## src/rtl/elevator_ctrl_nfloor.sv

```systemverilog
// N-floor elevator controller: latches per-floor calls into a pending register and
// serves them in SCAN order, with per-floor travel and door dwell timed in cycles.
module elevator_ctrl_nfloor #(
    parameter int FLOORS        = 8,
    parameter int TRAVEL_CYCLES = 4,
    parameter int DOOR_CYCLES   = 3,
    localparam int FW           = (FLOORS > 1) ? $clog2(FLOORS) : 1
) (
    input  logic              CLK,
    input  logic              RST,
    input  logic              Enable,
    input  logic [FLOORS-1:0] Call,
    output logic [FLOORS-1:0] Floor_LED,
    output logic [FW-1:0]     Floor_Num,
    output logic              Moving_Up,
    output logic              Moving_Down,
    output logic              Door_Open,
    output logic [FLOORS-1:0] Pending
);

    localparam int TW = (TRAVEL_CYCLES > 1) ? $clog2(TRAVEL_CYCLES) : 1;
    localparam int DW = (DOOR_CYCLES > 1) ? $clog2(DOOR_CYCLES) : 1;

    typedef enum logic [1:0] {
        S_IDLE = 2'd0,
        S_MOVE = 2'd1,
        S_DOOR = 2'd2
    } state_t;

    state_t            state_q, state_d;
    logic [FW-1:0]     floor_q, floor_d;
    logic              dir_q, dir_d;
    logic [FLOORS-1:0] pending_q, pending_d;
    logic [TW-1:0]     travel_q, travel_d;
    logic [DW-1:0]     door_q, door_d;
    logic [FLOORS-1:0] led_q, led_d;
    logic              mv_up_q, mv_up_d;
    logic              mv_dn_q, mv_dn_d;
    logic              door_open_q, door_open_d;

    logic [FLOORS-1:0] above_v, below_v, clr, call_eff;
    logic              above, below, ahead, behind, here;
    logic              decide, step_edge, step_oob;
    logic [FW-1:0]     next_floor;

    for (genvar gi = 0; gi < FLOORS; gi++) begin : g_side
        assign above_v[gi] = pending_q[gi] && (gi > int'(floor_q));
        assign below_v[gi] = pending_q[gi] && (gi < int'(floor_q));
    end

    assign above      = |above_v;
    assign below      = |below_v;
    assign ahead      = dir_q ? above : below;
    assign behind     = dir_q ? below : above;
    assign here       = pending_q[floor_q];
    assign next_floor = dir_q ? floor_q + FW'(1) : floor_q - FW'(1);
    assign step_edge  = (state_q == S_MOVE) && Enable && (travel_q == TW'(TRAVEL_CYCLES - 1));
    assign step_oob   = step_edge && (dir_q ? (floor_q == FW'(FLOORS - 1)) : (floor_q == '0));

    always_comb begin
        state_d  = state_q;
        floor_d  = floor_q;
        dir_d    = dir_q;
        travel_d = travel_q;
        door_d   = door_q;
        clr      = '0;
        decide   = 1'b0;
        call_eff = Call;
        // A re-call of the open-door floor extends the dwell instead of queueing a new stop.
        if (state_q == S_DOOR && Enable) begin
            call_eff[floor_q] = 1'b0;
        end

        case (state_q)
            S_IDLE: begin
                if (Enable) begin
                    decide = 1'b1;
                end
            end
            S_MOVE: begin
                if (Enable) begin
                    if (travel_q == TW'(TRAVEL_CYCLES - 1)) begin
                        travel_d = '0;
                        if (step_oob) begin
                            state_d = S_IDLE;
                        end else begin
                            floor_d = next_floor;
                            if (pending_q[next_floor]) begin
                                state_d         = S_DOOR;
                                clr[next_floor] = 1'b1;
                                door_d          = '0;
                            end
                        end
                    end else begin
                        travel_d = travel_q + TW'(1);
                    end
                end
            end
            S_DOOR: begin
                if (Enable) begin
                    if (Call[floor_q]) begin
                        door_d = '0;
                    end else if (door_q == DW'(DOOR_CYCLES - 1)) begin
                        decide = 1'b1;
                    end else begin
                        door_d = door_q + DW'(1);
                    end
                end
            end
            default: state_d = S_IDLE;
        endcase

        if (decide) begin
            if (here) begin
                state_d      = S_DOOR;
                clr[floor_q] = 1'b1;
                door_d       = '0;
            end else if (ahead) begin
                state_d  = S_MOVE;
                travel_d = '0;
            end else if (behind) begin
                state_d  = S_MOVE;
                dir_d    = ~dir_q;
                travel_d = '0;
            end else begin
                state_d = S_IDLE;
            end
        end

        pending_d = (pending_q | call_eff) & ~clr;

        led_d          = '0;
        led_d[floor_d] = 1'b1;
        mv_up_d        = (state_d == S_MOVE) && dir_d;
        mv_dn_d        = (state_d == S_MOVE) && !dir_d;
        door_open_d    = (state_d == S_DOOR);
    end

    always_ff @(posedge CLK or posedge RST) begin
        if (RST) begin
            state_q     <= S_IDLE;
            floor_q     <= '0;
            dir_q       <= 1'b1;
            pending_q   <= '0;
            travel_q    <= '0;
            door_q      <= '0;
            led_q       <= FLOORS'(1);
            mv_up_q     <= 1'b0;
            mv_dn_q     <= 1'b0;
            door_open_q <= 1'b0;
        end else begin
            state_q     <= state_d;
            floor_q     <= floor_d;
            dir_q       <= dir_d;
            pending_q   <= pending_d;
            travel_q    <= travel_d;
            door_q      <= door_d;
            led_q       <= led_d;
            mv_up_q     <= mv_up_d;
            mv_dn_q     <= mv_dn_d;
            door_open_q <= door_open_d;
        end
    end

    assign Floor_LED   = led_q;
    assign Floor_Num   = floor_q;
    assign Moving_Up   = mv_up_q;
    assign Moving_Down = mv_dn_q;
    assign Door_Open   = door_open_q;
    assign Pending     = pending_q;

    a_no_step_past_end: assert property (@(posedge CLK) disable iff (RST) !step_oob);

endmodule

```

## config.mk

```make
export PLATFORM = asap7
export DESIGN_NAME = elevator_ctrl_nfloor
export DESIGN_NICKNAME = d
export VERILOG_FILES = /design/src/rtl/elevator_ctrl_nfloor.sv
export SDC_FILE = /design/constraint.sdc
export NUM_CORES = 1
export LEC_CHECK = 0
export BUFFER_PORTS_ARGS = -buffer_cell BUFx3_ASAP7_75t_R
export CORE_MARGIN = 2.5
export CORE_UTILIZATION = 50
export CORNER = BC
export DETAILED_ROUTE_END_ITERATION = 8
export PLACE_DENSITY = 0.72
export SETUP_SLACK_MARGIN = 2.0
export SYNTH_ARGS = -nofsm -noshare
export SYNTH_HDL_FRONTEND = slang
export SYNTH_SLANG_ARGS = --single-unit
```

## constraint.sdc

```tcl
# times in ps, capacitances in fF
create_clock -name CLK -period 650 [get_ports CLK]
set_input_delay 65 -clock CLK [delete_from_list [all_inputs] [get_ports CLK]]
set_output_delay 65 -clock CLK [all_outputs]
set_load 2 [all_outputs]
```

# Yosys cells after proc, flatten, opt, wreduce, memory -nomap -nowiden
# Index checks and enable logic that the tools add are counted.
# Widths: inputs -> output; s select.
[word_totals]
input_bits = 11
reg_bits = 29
output_inout_bits = 22
elab_cells = 140
[op_classes]
n_bitwise = 7
magnitude_cmp = 20
n_reduce_logical = 29
n_mux = 63
eq_ne = 7
add_sub_neg = 4
[ops]
columns = ["cell", "count"]
rows = [
  ["$mux 8", 8],
  ["$mux 2", 22],
  ["$logic_and 1x1->1", 23],
  ["$mux 1", 19],
  ["$and 8x8->8", 2],
  ["$not 8->8", 2],
  ["$or 8x8->8", 2],
  ["$mux 3", 5],
  ["$reduce_or 7->1", 2],
  ["$gt 3x3->1 const A", 4],
  ["$lt 3x4->1 const B", 3],
  ["$bmux 1 s3", 3],
  ["$demux 1 s3", 3],
  ["$ge 3x1->1 const B", 3],
  ["$lt 3x3->1 const A", 3],
  ["$eq 2x2->1 const B", 4],
  ["$pmux 2 s2", 2],
  ["$gt 2x3->1 const A", 2],
  ["$lt 1x3->1 const A", 2],
  ["$lt 2x3->1 const A", 2],
  ["$add 2x1->2 const B", 2],
  ["$eq 2x1->1 const B", 2],
  ["$add 3x1->3 const B", 1],
  ["$eq 3x3->1 const B", 1],
  ["other kinds (8)", 8],
]

# Logic depth before layout (Yosys ltp)
# Gate-level depths: netlist (run 1).
[logic_depth]
word_depth = 16
mapped_depth = 10
ltp_nobuf = 8

# Worst setup path after synthesis (run 1)
# Ideal clock, no wire load.
[synth_path]
path_type = "input to register"
from = "in Enable"
to = "reg pending_q[2] (netlist: Pending[2])"
stages = 7
n_path_buf = 0
slack_ps = 425.6
t_arrival_ps = 218.4
t_required_ps = 644.1
setup_time_ps = 5.9
cell_sequence = "INVx1 OR3x1 OR3x1 AO21x1 AO21x2 AO21x1 OA211x2"
[synth_between]
elab_chain_cells = 12
word_cells_on_any_way = 18
cone_classes = "mux (10); bitwise (4); reduce/logical (4)"
[synth_rtl]
columns = ["item", "line", "rtl"]
rows = [
  ["start: declaration", "11", "input logic Enable,"],
  ["$logic_and 1x1->1 (2 in a row)", "57", "assign step_edge = (state_q == S_MOVE) && Enable && (travel_q == TW'(TRAVEL_CYCLES - 1));"],
  ["$logic_and 1x1->1", "58", "assign step_oob = step_edge && (dir_q ? (floor_q == FW'(FLOORS - 1)) : (floor_q == '0));"],
  ["$mux 8", "84", "if (step_oob) begin"],
  ["$mux 8", "82", "if (travel_q == TW'(TRAVEL_CYCLES - 1)) begin"],
  ["$mux 8", "81", "if (Enable) begin"],
  ["$mux 8", "74", "case (state_q)"],
  ["$or 8x8->8 (no source line)", "n/a", ""],
  ["$mux 8", "114", "if (here) begin"],
  ["$mux 8", "113", "if (decide) begin"],
  ["$not 8->8", "130", "pending_d = (pending_q | call_eff) & ~clr;"],
  ["$and 8x8->8 *", "130", ""],
  ["named net pending_d[2]", "33", "logic [FLOORS-1:0] pending_q, pending_d;"],
  ["end signal: assignment", "155", "pending_q <= pending_d;"],
  ["end: declaration", "33", ""],
]
# Mark *: on every way through the listed nets, which the timed path passes. The rest lies on a longest branch.

# Final worst setup path (run 1)
[layout_path]
from = "reg floor_q[1] (netlist: Floor_Num[1])"
to = "reg pending_q[7] (netlist: Pending[7])"
[layout_between]
elab_chain_cells = 16
word_cells_on_any_way = 40
cone_classes = "add/sub (2); order compare (4); eq/ne (1); mux (23); bitwise (6); reduce/logical (4)"
[layout_rtl]
columns = ["item", "line", "rtl"]
rows = [
  ["start: declaration", "31", "logic [FW-1:0] floor_q, floor_d;"],
  ["start signal: assignment", "153", "floor_q <= floor_d;"],
  ["$sub 3x1->3 / $add 3x1->3 (equally long branches)", "56", "assign next_floor = dir_q ? floor_q + FW'(1) : floor_q - FW'(1);"],
  ["$mux 3", "56", ""],
  ["$lt 3x4->1 (implied by the code) / $ge 3x1->1 (equally long branches)", "90", "clr[next_floor] = 1'b1;"],
  ["$logic_and 1x1->1 (implied by the code)", "90", ""],
  ["$mux 1 (implied by the code)", "90", ""],
  ["$demux 1 s3", "90", ""],
  ["$mux 8", "88", "if (pending_q[next_floor]) begin"],
  ["$mux 8", "84", ""],
  ["$mux 8", "82", ""],
  ["$mux 8", "81", ""],
  ["$mux 8", "74", ""],
  ["$or 8x8->8 (no source line)", "n/a", ""],
  ["$mux 8", "114", ""],
  ["$mux 8", "113", ""],
  ["$not 8->8", "130", ""],
  ["$and 8x8->8 *", "130", ""],
  ["named net pending_d[7]", "33", ""],
]
# Mark *: on every way through the listed nets, which the timed path passes. The rest lies on a longest branch. The select of a mux whose other input is x is not followed.

==> impl_metrics.toml, run 1 <==
[status]
status = "finished clean"

[timing]
worst_slack_ps = 321
timing.setup.tns_ps = 0
fin_crit_sh_pct = 50.7
setup_viol = 0
max_freq_ghz = 3.04
tightest_slew_ps = 183
maxSlewHeadroom_pct = 42.8
hold_viol_final = 0
clock_skew_ps = 6.15
hold_ws_ps = 36.5
slew_viol_final = 0
rsz0062_at_grt = "false"
fin_crit_ps = 329

[place]
hpwlAfterDp_microns = 555
gp_congestion = 0.534
placement.setup.worst_slack_ps = 334
io_buffer_count = 32

[global_routing]
globalRoute.totalOverflow = 0
grt_usage_pct = 4.93
grt_max_degree = 29
grt_first_pass_wirelength_microns = 1160
first_global_vias = 2182

[pwr]
p_leak_nw = 22.1
power_uw = 423
power_density_nw_per_um2 = 11300
peakVddDrop_mv = 2.48

[detailed_routing]
drc = 0
viasPerCell = 7.10
drt-initial-drc-count = 68
antenna_left = 0
vias = 2626
dr.pass1.iters = 4
wire_per_inst_microns = 1.99
drt-total-wl_microns = 736

[clocking]
cts-root-buf = "BUFx2"
cts.path.max_buffers = 2
postCtsHoldBufs = 0
post-cts-setup-buffers = 0
clock-sinks = 28
htreeDepth = 1
cts_resized = 0
cts_buffers = 3
cts_tree = "built"
insertion_delay_ps = 40
clk_pin_slew_ps = 37

[cells_and_area]
drive_gt1_share_pct = 35.6
final_cell_mix = "32 x INVx1, 32 x BUFx3, 28 x DFFASRHQNx1, 28 x TIEHIx1, 22 x AO21x1"
syn_to_final_growth_pct = 12.1
n_antenna_cell = 0
layout.nets = 324
fin_util_pct = 58.8

[setup_path]
path_cells = "NOR2x1 > OA211x2 > AOI211x1 > AO21x1 > AO21x2 > OA21x2 > OA222x2"
cp_data_arrival_time_ps = 357
ff2ff_path_depth = 7
slowest_delay_ps = 116
r2r-start = "Floor_Num[1]"
critPathRequiredTime_ps = 678
critPathCaptureType = "flop"
critPathMaxFanout = 28
path_delay_family = "compound AO/OA/AOI/OAI gates"
r2r_slack_ps = 321
worst-path-buf-inv = 0
crit_path_start_kind = "flop"
crit_type = "reg -> reg"
critPathSlowestCell = "DFFASRHQNx1"
rr_endpoint = "Pending[7]"

[logic_synthesis]
yosysUniqueCellTypes = 41
syn_inst = 265
seq_area_frac_synth_pct = 31.9
synth_seq_cells = 28
syn_area_per_cell_sq_um = 0.125
ys_warn_count = 1
synth_area_sq_um = 33.3

[worst_hold_path]
min_path_cells = 2
holdCritPathClass = "in -> reg"
hold_end = "Pending[6]"
min_from = "Call[6]"

[floorplan]
dieArea_sq_um = 173
rows = 29
fp.dieH_microns = 13.2
initial_core_util_pct = 52.4
core_sq_um = 63.4
die_x_microns = 13.2
io_pins = 33

[run]
maxCapViolCount = 0
logic make-up after synthesis:
| kind of cell | synth area share (%) |
|---|---|
| and+or+nand+nor | 26.6 |
| AOI/OAI and AO/OA | 27.9 |
| buffers and inverters | 11.1 |
| DFF | 31.9 |
| xor gates and xnor gates | 1.93 |
| adders and majority gates | 0.395 |
| other | 0.132 |
how the worst max path moves through the flow:
stage	start	endpoint	slack, ps	cells after the start
floorplan	Enable	Pending[2]	426	7
global route	Floor_Num[1]	Pending[7]	311	7
CTS	Floor_Num[1]	Pending[7]	328	7
global placement	Floor_Num[0]	Floor_LED[2]	333	7
finish	Floor_Num[1]	Pending[7]	321	7
detailed placement	Floor_Num[1]	Pending[6]	334	7
power by group:
part           total, mW  switching, mW  internal (mW)  leakage (nW)
Sequential         0.132         0.0471         0.0845          3.22
Clock             0.0277         0.0204        0.00735         0.179
Combinational      0.263          0.128          0.136          18.7
Total              0.423          0.195          0.227          22.1
cell type report:
type | instances | area, sq um
clock buffer | 3 | 0.219
tap | 58 | 1.69
sequential | 28 | 10.6
multi-input combinational | 183 | 18.9
clock inverter | 1 | 0.0729
tie | 28 | 1.22
fill | 362 | 26.1
timing repair buffer | 32 | 2.80
inverter | 37 | 1.76
worst register-to-register path: stages (launching register included):
cell	delay (ps)
DFFASRHQNx1	116
NOR2x1	48
OA211x2	40
AOI211x1	20
AO21x1	22
AO21x2	26
OA21x2	20
OA222x2	24
stage by stage:
step,std cells,area [sq um]
after global placement,366,37.0
after global routing,370,37.3
after floorplan,292,34.4
after detailed placement,366,37.0
final,370,37.3
after CTS,370,37.3
state kept, by name (all words and copies together) (netlist names):
name and flops:
Moving_Up 1, Floor_Num 3, Pending 8, door_q 2
state_q 2, dir_q 1, Floor_LED 8, Moving_Down 1
travel_q 2
synth_stat cells:
master        n  area share (%)
OR2x2         9             2.4
MAJx2         1            0.39
BUFx2         4            0.88
OR3x1        19             5.0
AOI211x1      1            0.53
DFFASRHQNx1  28              32
AO211x2       2             1.4
OAI22x1       2            0.88
NAND2x1      19             5.0
INVx2         2            0.35
XNOR2x2       3             1.4
AO21x2        1            0.31
AND3x1        9             2.4
BUFx3         5             1.3
AND5x1        1            0.35
OA22x2        2            0.88
OA221x2       1            0.70
AND4x1        3            0.92
BUFx12f       2             1.6
OA21x2       15             4.6
OA222x2       2             1.1
AOI21x1       2            0.70
NOR3x1        1            0.48
NOR2x1       10             2.6
AND2x2       19             5.0
BUFx4f        2            0.70
AO21x1       22             5.8
AO221x1       1            0.44
OAI21x1       4             1.4
OA211x2      14             4.9
XOR2x2        1            0.48
AO32x1        3             1.1
OR4x1         7             2.1
INVx1        32             4.2
AO22x1        5             2.0
BUFx6f        3             1.3
INVx3         1            0.22
OR5x1         1            0.35
TIEHIx1       1            0.13
AOI22x1       3             1.3
INVx4         2            0.53
routing by layer:
metal,routed length (microns),GRT usage (%)
M2,299,12.3
M5,18,1.12
M7,0,0
M4,85,1.51
M6,0,0
M3,333,8.97
(Power assumes the default switching activity.)
==> inputs of run 2 (changes only) <==
--- a/config.mk
+++ b/config.mk
@@ -5,12 +5,13 @@
 export SDC_FILE = /design/constraint.sdc
 export NUM_CORES = 1
 export LEC_CHECK = 0
+export ABC_AREA = 1
 export BUFFER_PORTS_ARGS = -buffer_cell BUFx3_ASAP7_75t_R
 export CORE_MARGIN = 2.5
 export CORE_UTILIZATION = 50
 export CORNER = BC
 export DETAILED_ROUTE_END_ITERATION = 8
-export PLACE_DENSITY = 0.72
+export PLACE_DENSITY = 0.74
 export SETUP_SLACK_MARGIN = 2.0
 export SYNTH_ARGS = -nofsm -noshare
 export SYNTH_HDL_FRONTEND = slang
==> constraint.sdc (replaced) <==
# times in ps, capacitances in fF
create_clock -name CLK -period 300 [get_ports CLK]
set_input_delay 30 -clock CLK [delete_from_list [all_inputs] [get_ports CLK]]
set_output_delay 30 -clock CLK [all_outputs]
set_load 2 [all_outputs]
==> impl_metrics.toml, run 2 <==
[logic_synthesis]
synth_commonest_cells = "61 x NOR2x1, 54 x NAND2x1, 51 x INVx1"
seq_area_frac_synth_pct = 25.3
syn_area_per_cell_sq_um = 0.117
synth_seq_cells = 28
synth_area_sq_um = 41.9
synth_adder_area_share_pct = 0
yosys.area_share.simple_pct = 34.5
synth_top_cell_by_area = "DFFASRHQNx1"
syn_inst = 358
synth_ff_type = "DFFASRHQNx1"
synth_comb_area_leader = "simple AND/OR/NAND/NOR gates"
async_flop_share_pct = 100
ys_warn_count = 1
yosysUniqueCellTypes = 28
synthMostInstantiatedCell = "NOR2x1"
yosys.area.top_type_share_pct = 25.3
synth-compound-area-share_pct = 26.3
synth.area.top_cells = "DFFASRHQNx1 25%, NOR2x1 13%, OAI21x1 11%, NAND2x1 11%, AOI21x1 11%"
synth_xor_area_share_pct = 0.765

[place]
gp_congestion = 0.571
placement.setup.worst_slack_ps = 38.1
hpwlAfterDp_microns = 728
dp_cells = 471
io_buffer_count = 32
dpl_cell_area_sq_um = 45.8

[floorplan]
fp.dieH_microns = 14.2
dieArea_sq_um = 200
core_sq_um = 80.8
io_pins = 33
die_x_microns = 14.2
initial_core_util_pct = 51.8
rows = 33

[detailed_routing]
drc = 0
drt-total-wl_microns = 868
dr.pass1.iters = 4
drt-initial-drc-count = 24
route.m3.wl_microns = 440
antenna_left = 0
m2_length_microns = 332
vias = 3009
viasPerCell = 6.33
wl_m4_microns = 79
wire_per_inst_microns = 1.83

[timing]
maxSlewHeadroom_pct = 43.4
worst_slack_ps = 30.7
hold_viol_final = 0
max_freq_ghz = 3.71
slew_viol_final = 0
fin_crit_ps = 269
timing.setup.tns_ps = 0
tightest_slew_ps = 181
fin_crit_sh_pct = 89.8
clock_skew_ps = 4.94
rsz0062_at_grt = "false"
setup_viol = 0
hold_ws_ps = 6.76

[clocking]
postCtsHoldBufs = 0
cts_tree = "built"
cts.path.max_buffers = 2
htreeDepth = 1
insertion_delay_ps = 40
cts-root-buf = "BUFx2"
clock-sinks = 28
cts_buffers = 3
clk_pin_slew_ps = 37
cts_resized = 0
post-cts-setup-buffers = 0

[setup_path]
path_delay_family = "simple AND/OR/NAND/NOR gates"
critPathMaxFanout = 14
critPathCaptureType = "flop"
path_cells = "BUFx3 > AOI21x1 > NAND2x1 > NAND2x1 > NOR2x1 > NAND2x1 > OAI21x1 > NOR2x1 > NOR2x1 > NOR2x1"
critPathSlowestCell = "DFFASRHQNx1"
crit_type = "reg -> reg"
critPathRequiredTime_ps = 328
cp_data_arrival_time_ps = 297
crit_path_start_kind = "flop"
slowest_delay_ps = 82
worst-path-buf-inv = 1
cp_common_cell = "NOR2x1"

[global_routing]
grt_first_pass_wirelength_microns = 1390
grt_max_degree = 29
grt_usage_pct = 5.27
first_global_vias = 2767
globalRoute.totalOverflow = 0

[cells_and_area]
n_antenna_cell = 0
fin_util_pct = 57.0
layout.nets = 421
finalInstanceArea_sq_um = 46.1
syn_to_final_growth_pct = 10.0
stdcell_count = 475
drive_gt1_share_pct = 17.6
final_cell_mix = "61 x NOR2x1, 54 x NAND2x1, 51 x INVx1"
final_common_cell = "NOR2x1"

[pwr]
p_leak_nw = 26.7
power_density_nw_per_um2 = 20800
peakVddDrop_mv = 6.09
power_uw = 958

[status]
status = "finished clean"

[worst_hold_path]
holdCritPathClass = "in -> reg"

[run]
maxCapViolCount = 0
## run 2: cell count changes after synthesis, moves of 14 or more
cell     change
NAND2x1     +35
OA211x2     -14
INVx1       +19
NOR2x1      +51
OR3x1       -18
AOI21x1     +36
AND2x2      -14
OAI21x1     +37
## run 2: worst paths after layout
check	startpoint	end	slack, ps	cells after the start
hold / removal	Call[2]	Pending[2]	7	5
setup / recovery	Floor_Num[1]	Moving_Down	31	10
setup reg to reg	Floor_Num[1]	Moving_Down	31	10
min in group asynchronous	RST	Moving_Down	25	2
hold reg to reg	travel_q[1]	travel_q[1]	52	3
max in group asynchronous	RST	dir_q	213	2
## run 2: layer usage
layer / GRT usage (%) / vias up / share of wire, %
M5: 0.672 / 0 / 1.8
M3: 11.1 / 155 / 51
M7: 0 / - / 0
M4: 1.44 / 20 / 9.1
M6: 0 / 0 / 0
M2: 12.1 / 1644 / 38
M1: - / 1190 / -
## run 2: area by class of cell
type                       instances  area [sq um]
inverter                          61          2.96
clock inverter                     1        0.0729
sequential                        28          10.6
clock buffer                       3         0.219
timing repair buffer              37          3.30
fill                             476          34.7
tie                               28          1.22
tap                               66          1.92
multi-input combinational        251          25.8
## run 2: report_power, final
group          total [mW]  switching, mW  internal (mW)
Sequential          0.177         0.0286          0.149
Clock              0.0610         0.0451         0.0159
Combinational       0.720          0.491          0.229
## run 2: cells by family (layout without fill, tap and decap cells)
group	count (synthesis)	after routing
compound gates	96	96
xor+xnor	2	2
buf+inv	78	102
flops	28	28
other cells	1	28
simple gates	153	153
## run 2: tightest hold or removal path: stages
cell and delay, ps:
BUFx3 11, OAI21x1 5, NAND2x1 5, OAI21x1 5, NOR2x1 6
==> inputs of run 3 (changes only) <==
--- a/config.mk
+++ b/config.mk
@@ -5,13 +5,12 @@
 export SDC_FILE = /design/constraint.sdc
 export NUM_CORES = 1
 export LEC_CHECK = 0
-export ABC_AREA = 1
 export BUFFER_PORTS_ARGS = -buffer_cell BUFx3_ASAP7_75t_R
 export CORE_MARGIN = 2.5
 export CORE_UTILIZATION = 50
 export CORNER = BC
 export DETAILED_ROUTE_END_ITERATION = 8
-export PLACE_DENSITY = 0.74
+export PLACE_DENSITY = 0.75
 export SETUP_SLACK_MARGIN = 2.0
 export SYNTH_ARGS = -nofsm -noshare
 export SYNTH_HDL_FRONTEND = slang
==> impl_metrics.toml, run 3 (synthesis results as in run 1) <==
[cells_and_area]
drive_gt1_share_pct = 38.2
fin_util_pct = 60.7
syn_to_final_growth_pct = 15.7
final_common_cell = "BUFx3"
n_antenna_cell = 0
layout.nets = 337
final_cell_mix = "43 x BUFx3, 32 x INVx1, 28 x DFFASRHQNx1, 28 x TIEHIx1, 22 x AO21x1"

[floorplan]
core_sq_um = 63.4
initial_core_util_pct = 52.4
dieArea_sq_um = 173
fp.dieH_microns = 13.2
die_x_microns = 13.2
rows = 29
io_pins = 33

[clocking]
clk_pin_slew_ps = 39
cts_tree = "built"
cts-root-buf = "BUFx2"
clock-sinks = 28
insertion_delay_ps = 41
cts_buffers = 3
post-cts-setup-buffers = 0
cts.path.max_buffers = 2
htreeDepth = 1

[timing]
maxSlewHeadroom_pct = 59.2
fin_crit_sh_pct = 93.4
timing.setup.tns_ps = 0
clock_skew_ps = 5.26
rsz0062_at_grt = "false"
hold_viol_final = 0
setup_viol = 0
slew_viol_final = 0
fin_crit_ps = 280
tightest_slew_ps = 131
max_freq_ghz = 3.57

[setup_path]
crit_type = "reg -> reg"
critPathRequiredTime_ps = 326
cp_data_arrival_time_ps = 307
critPathMaxFanout = 18
crit_path_start_kind = "flop"
ff2ff_path_depth = 7
critPathCaptureType = "flop"

[detailed_routing]
m2_length_microns = 311
dr.pass1.iters = 4
antenna_left = 0
viasPerCell = 6.90
vias = 2641
drt-total-wl_microns = 766
wire_per_inst_microns = 2.00
route.m3.wl_microns = 353
drt-initial-drc-count = 123
highest_layer = "M5"
wl_m4_microns = 89
drc = 0

[global_routing]
grt_usage_pct = 5.08
grt_max_degree = 21
grt_first_pass_wirelength_microns = 1180
globalRoute.totalOverflow = 0
first_global_vias = 2370

[pwr]
switchingPower_uw = 435
combPwrFrac_pct = 68.1
p_clk_share_pct = 6.5
peakVddDrop_mv = 5.31
p_sw_share_pct = 45.9
p_seq_share_pct = 25.4
power_density_nw_per_um2 = 24600
p_int_uw = 512
p_leak_nw = 23.2

[status]
status = "finished clean"

[place]
gp_congestion = 0.563
hpwlAfterDp_microns = 597
io_buffer_count = 32

[worst_hold_path]
holdCritPathClass = "in -> reg"
min_path_cells = 2

[run]
maxCapViolCount = 0
-- run 3: changes by cell type in the layout (fill, tap and decap cells not counted), moves of 12 or more --
cell and delta:
AND2x2 +14, AO21x1 +12, AOI21x1 -36, INVx1 -19
NAND2x1 -35, NOR2x1 -51, OA211x2 +14, OA21x2 +13
OAI21x1 -37, OR3x1 +18
-- run 3: metal layers --
| metal | track usage [%] | up-vias |
|---|---|---|
| M1 | - | 1013 |
| M3 | 9.77 | 169 |
| M5 | 0.780 | 0 |
| M4 | 1.80 | 15 |
| M6 | 0 | 0 |
| M2 | 12.2 | 1444 |
| M7 | 0 | - |
-- run 3: worst max-delay path: stages (launching register included) --
cell and delay (ps):
DFFASRHQNx1 72, INVx2 41, AO211x2 34, AO21x1 20, AO21x1 19, AO21x2 27
OA21x2 19, OA222x2 25
-- run 3: power groups by stage --
stage / Clock, mW / Combinational [mW] / Sequential [mW]
after global placement: 0 / 0.639 / 0.244
after detailed placement: 0 / 0.642 / 0.245
after CTS: 0.0633 / 0.644 / 0.240
final: 0.0619 / 0.645 / 0.241
after floorplan: 0 / 0.595 / 0.214
after global routing: 0.0668 / 0.672 / 0.245
-- run 3: final timing paths --
check / from / endpoint / slack [ps]
min reg2reg: door_q[0] / door_q[0] / 63
max reg2reg: Floor_Num[2] / Pending[7] / 20
min: Call[7] / Pending[7] / 3
min in group asynchronous: RST / Floor_LED[6] / 14
max: Floor_Num[2] / Pending[7] / 20
max in group asynchronous: RST / state_q[0] / 225
-- run 3: final cells by class --
type	count	area, sq um
multi-input cells	183	18.9
fillers	394	24.9
clock buffers	3	0.219
tie cells	28	1.22
flip-flops and latches	28	10.6
well taps	58	1.69
repair buffers	45	3.98
clock inverters	1	0.0729
inverters	37	1.76
-- run 3: through the flow --
stage / setup slack (ps) / area, sq um / cells / total power [mW] / hold WS (ps)
after global placement: 35.0 / 38.1 / 378 / 0.883 / 49.0
after detailed placement: 34.5 / 38.1 / 378 / 0.886 / 48.8
after floorplan: 76.8 / 34.4 / 292 / 0.809 / 36.6
after global routing: 12.6 / 38.5 / 383 / 0.983 / 0.791
final: 19.8 / 38.5 / 383 / 0.948 / 3.19
after CTS: 27.2 / 38.4 / 382 / 0.948 / 2.07
-- run 3: timing repair --
action | in CTS | in global routing
hold buffers | 0 | 1
endpoints found under the hold margin | 0 | 1
resized for setup | 0 | 0
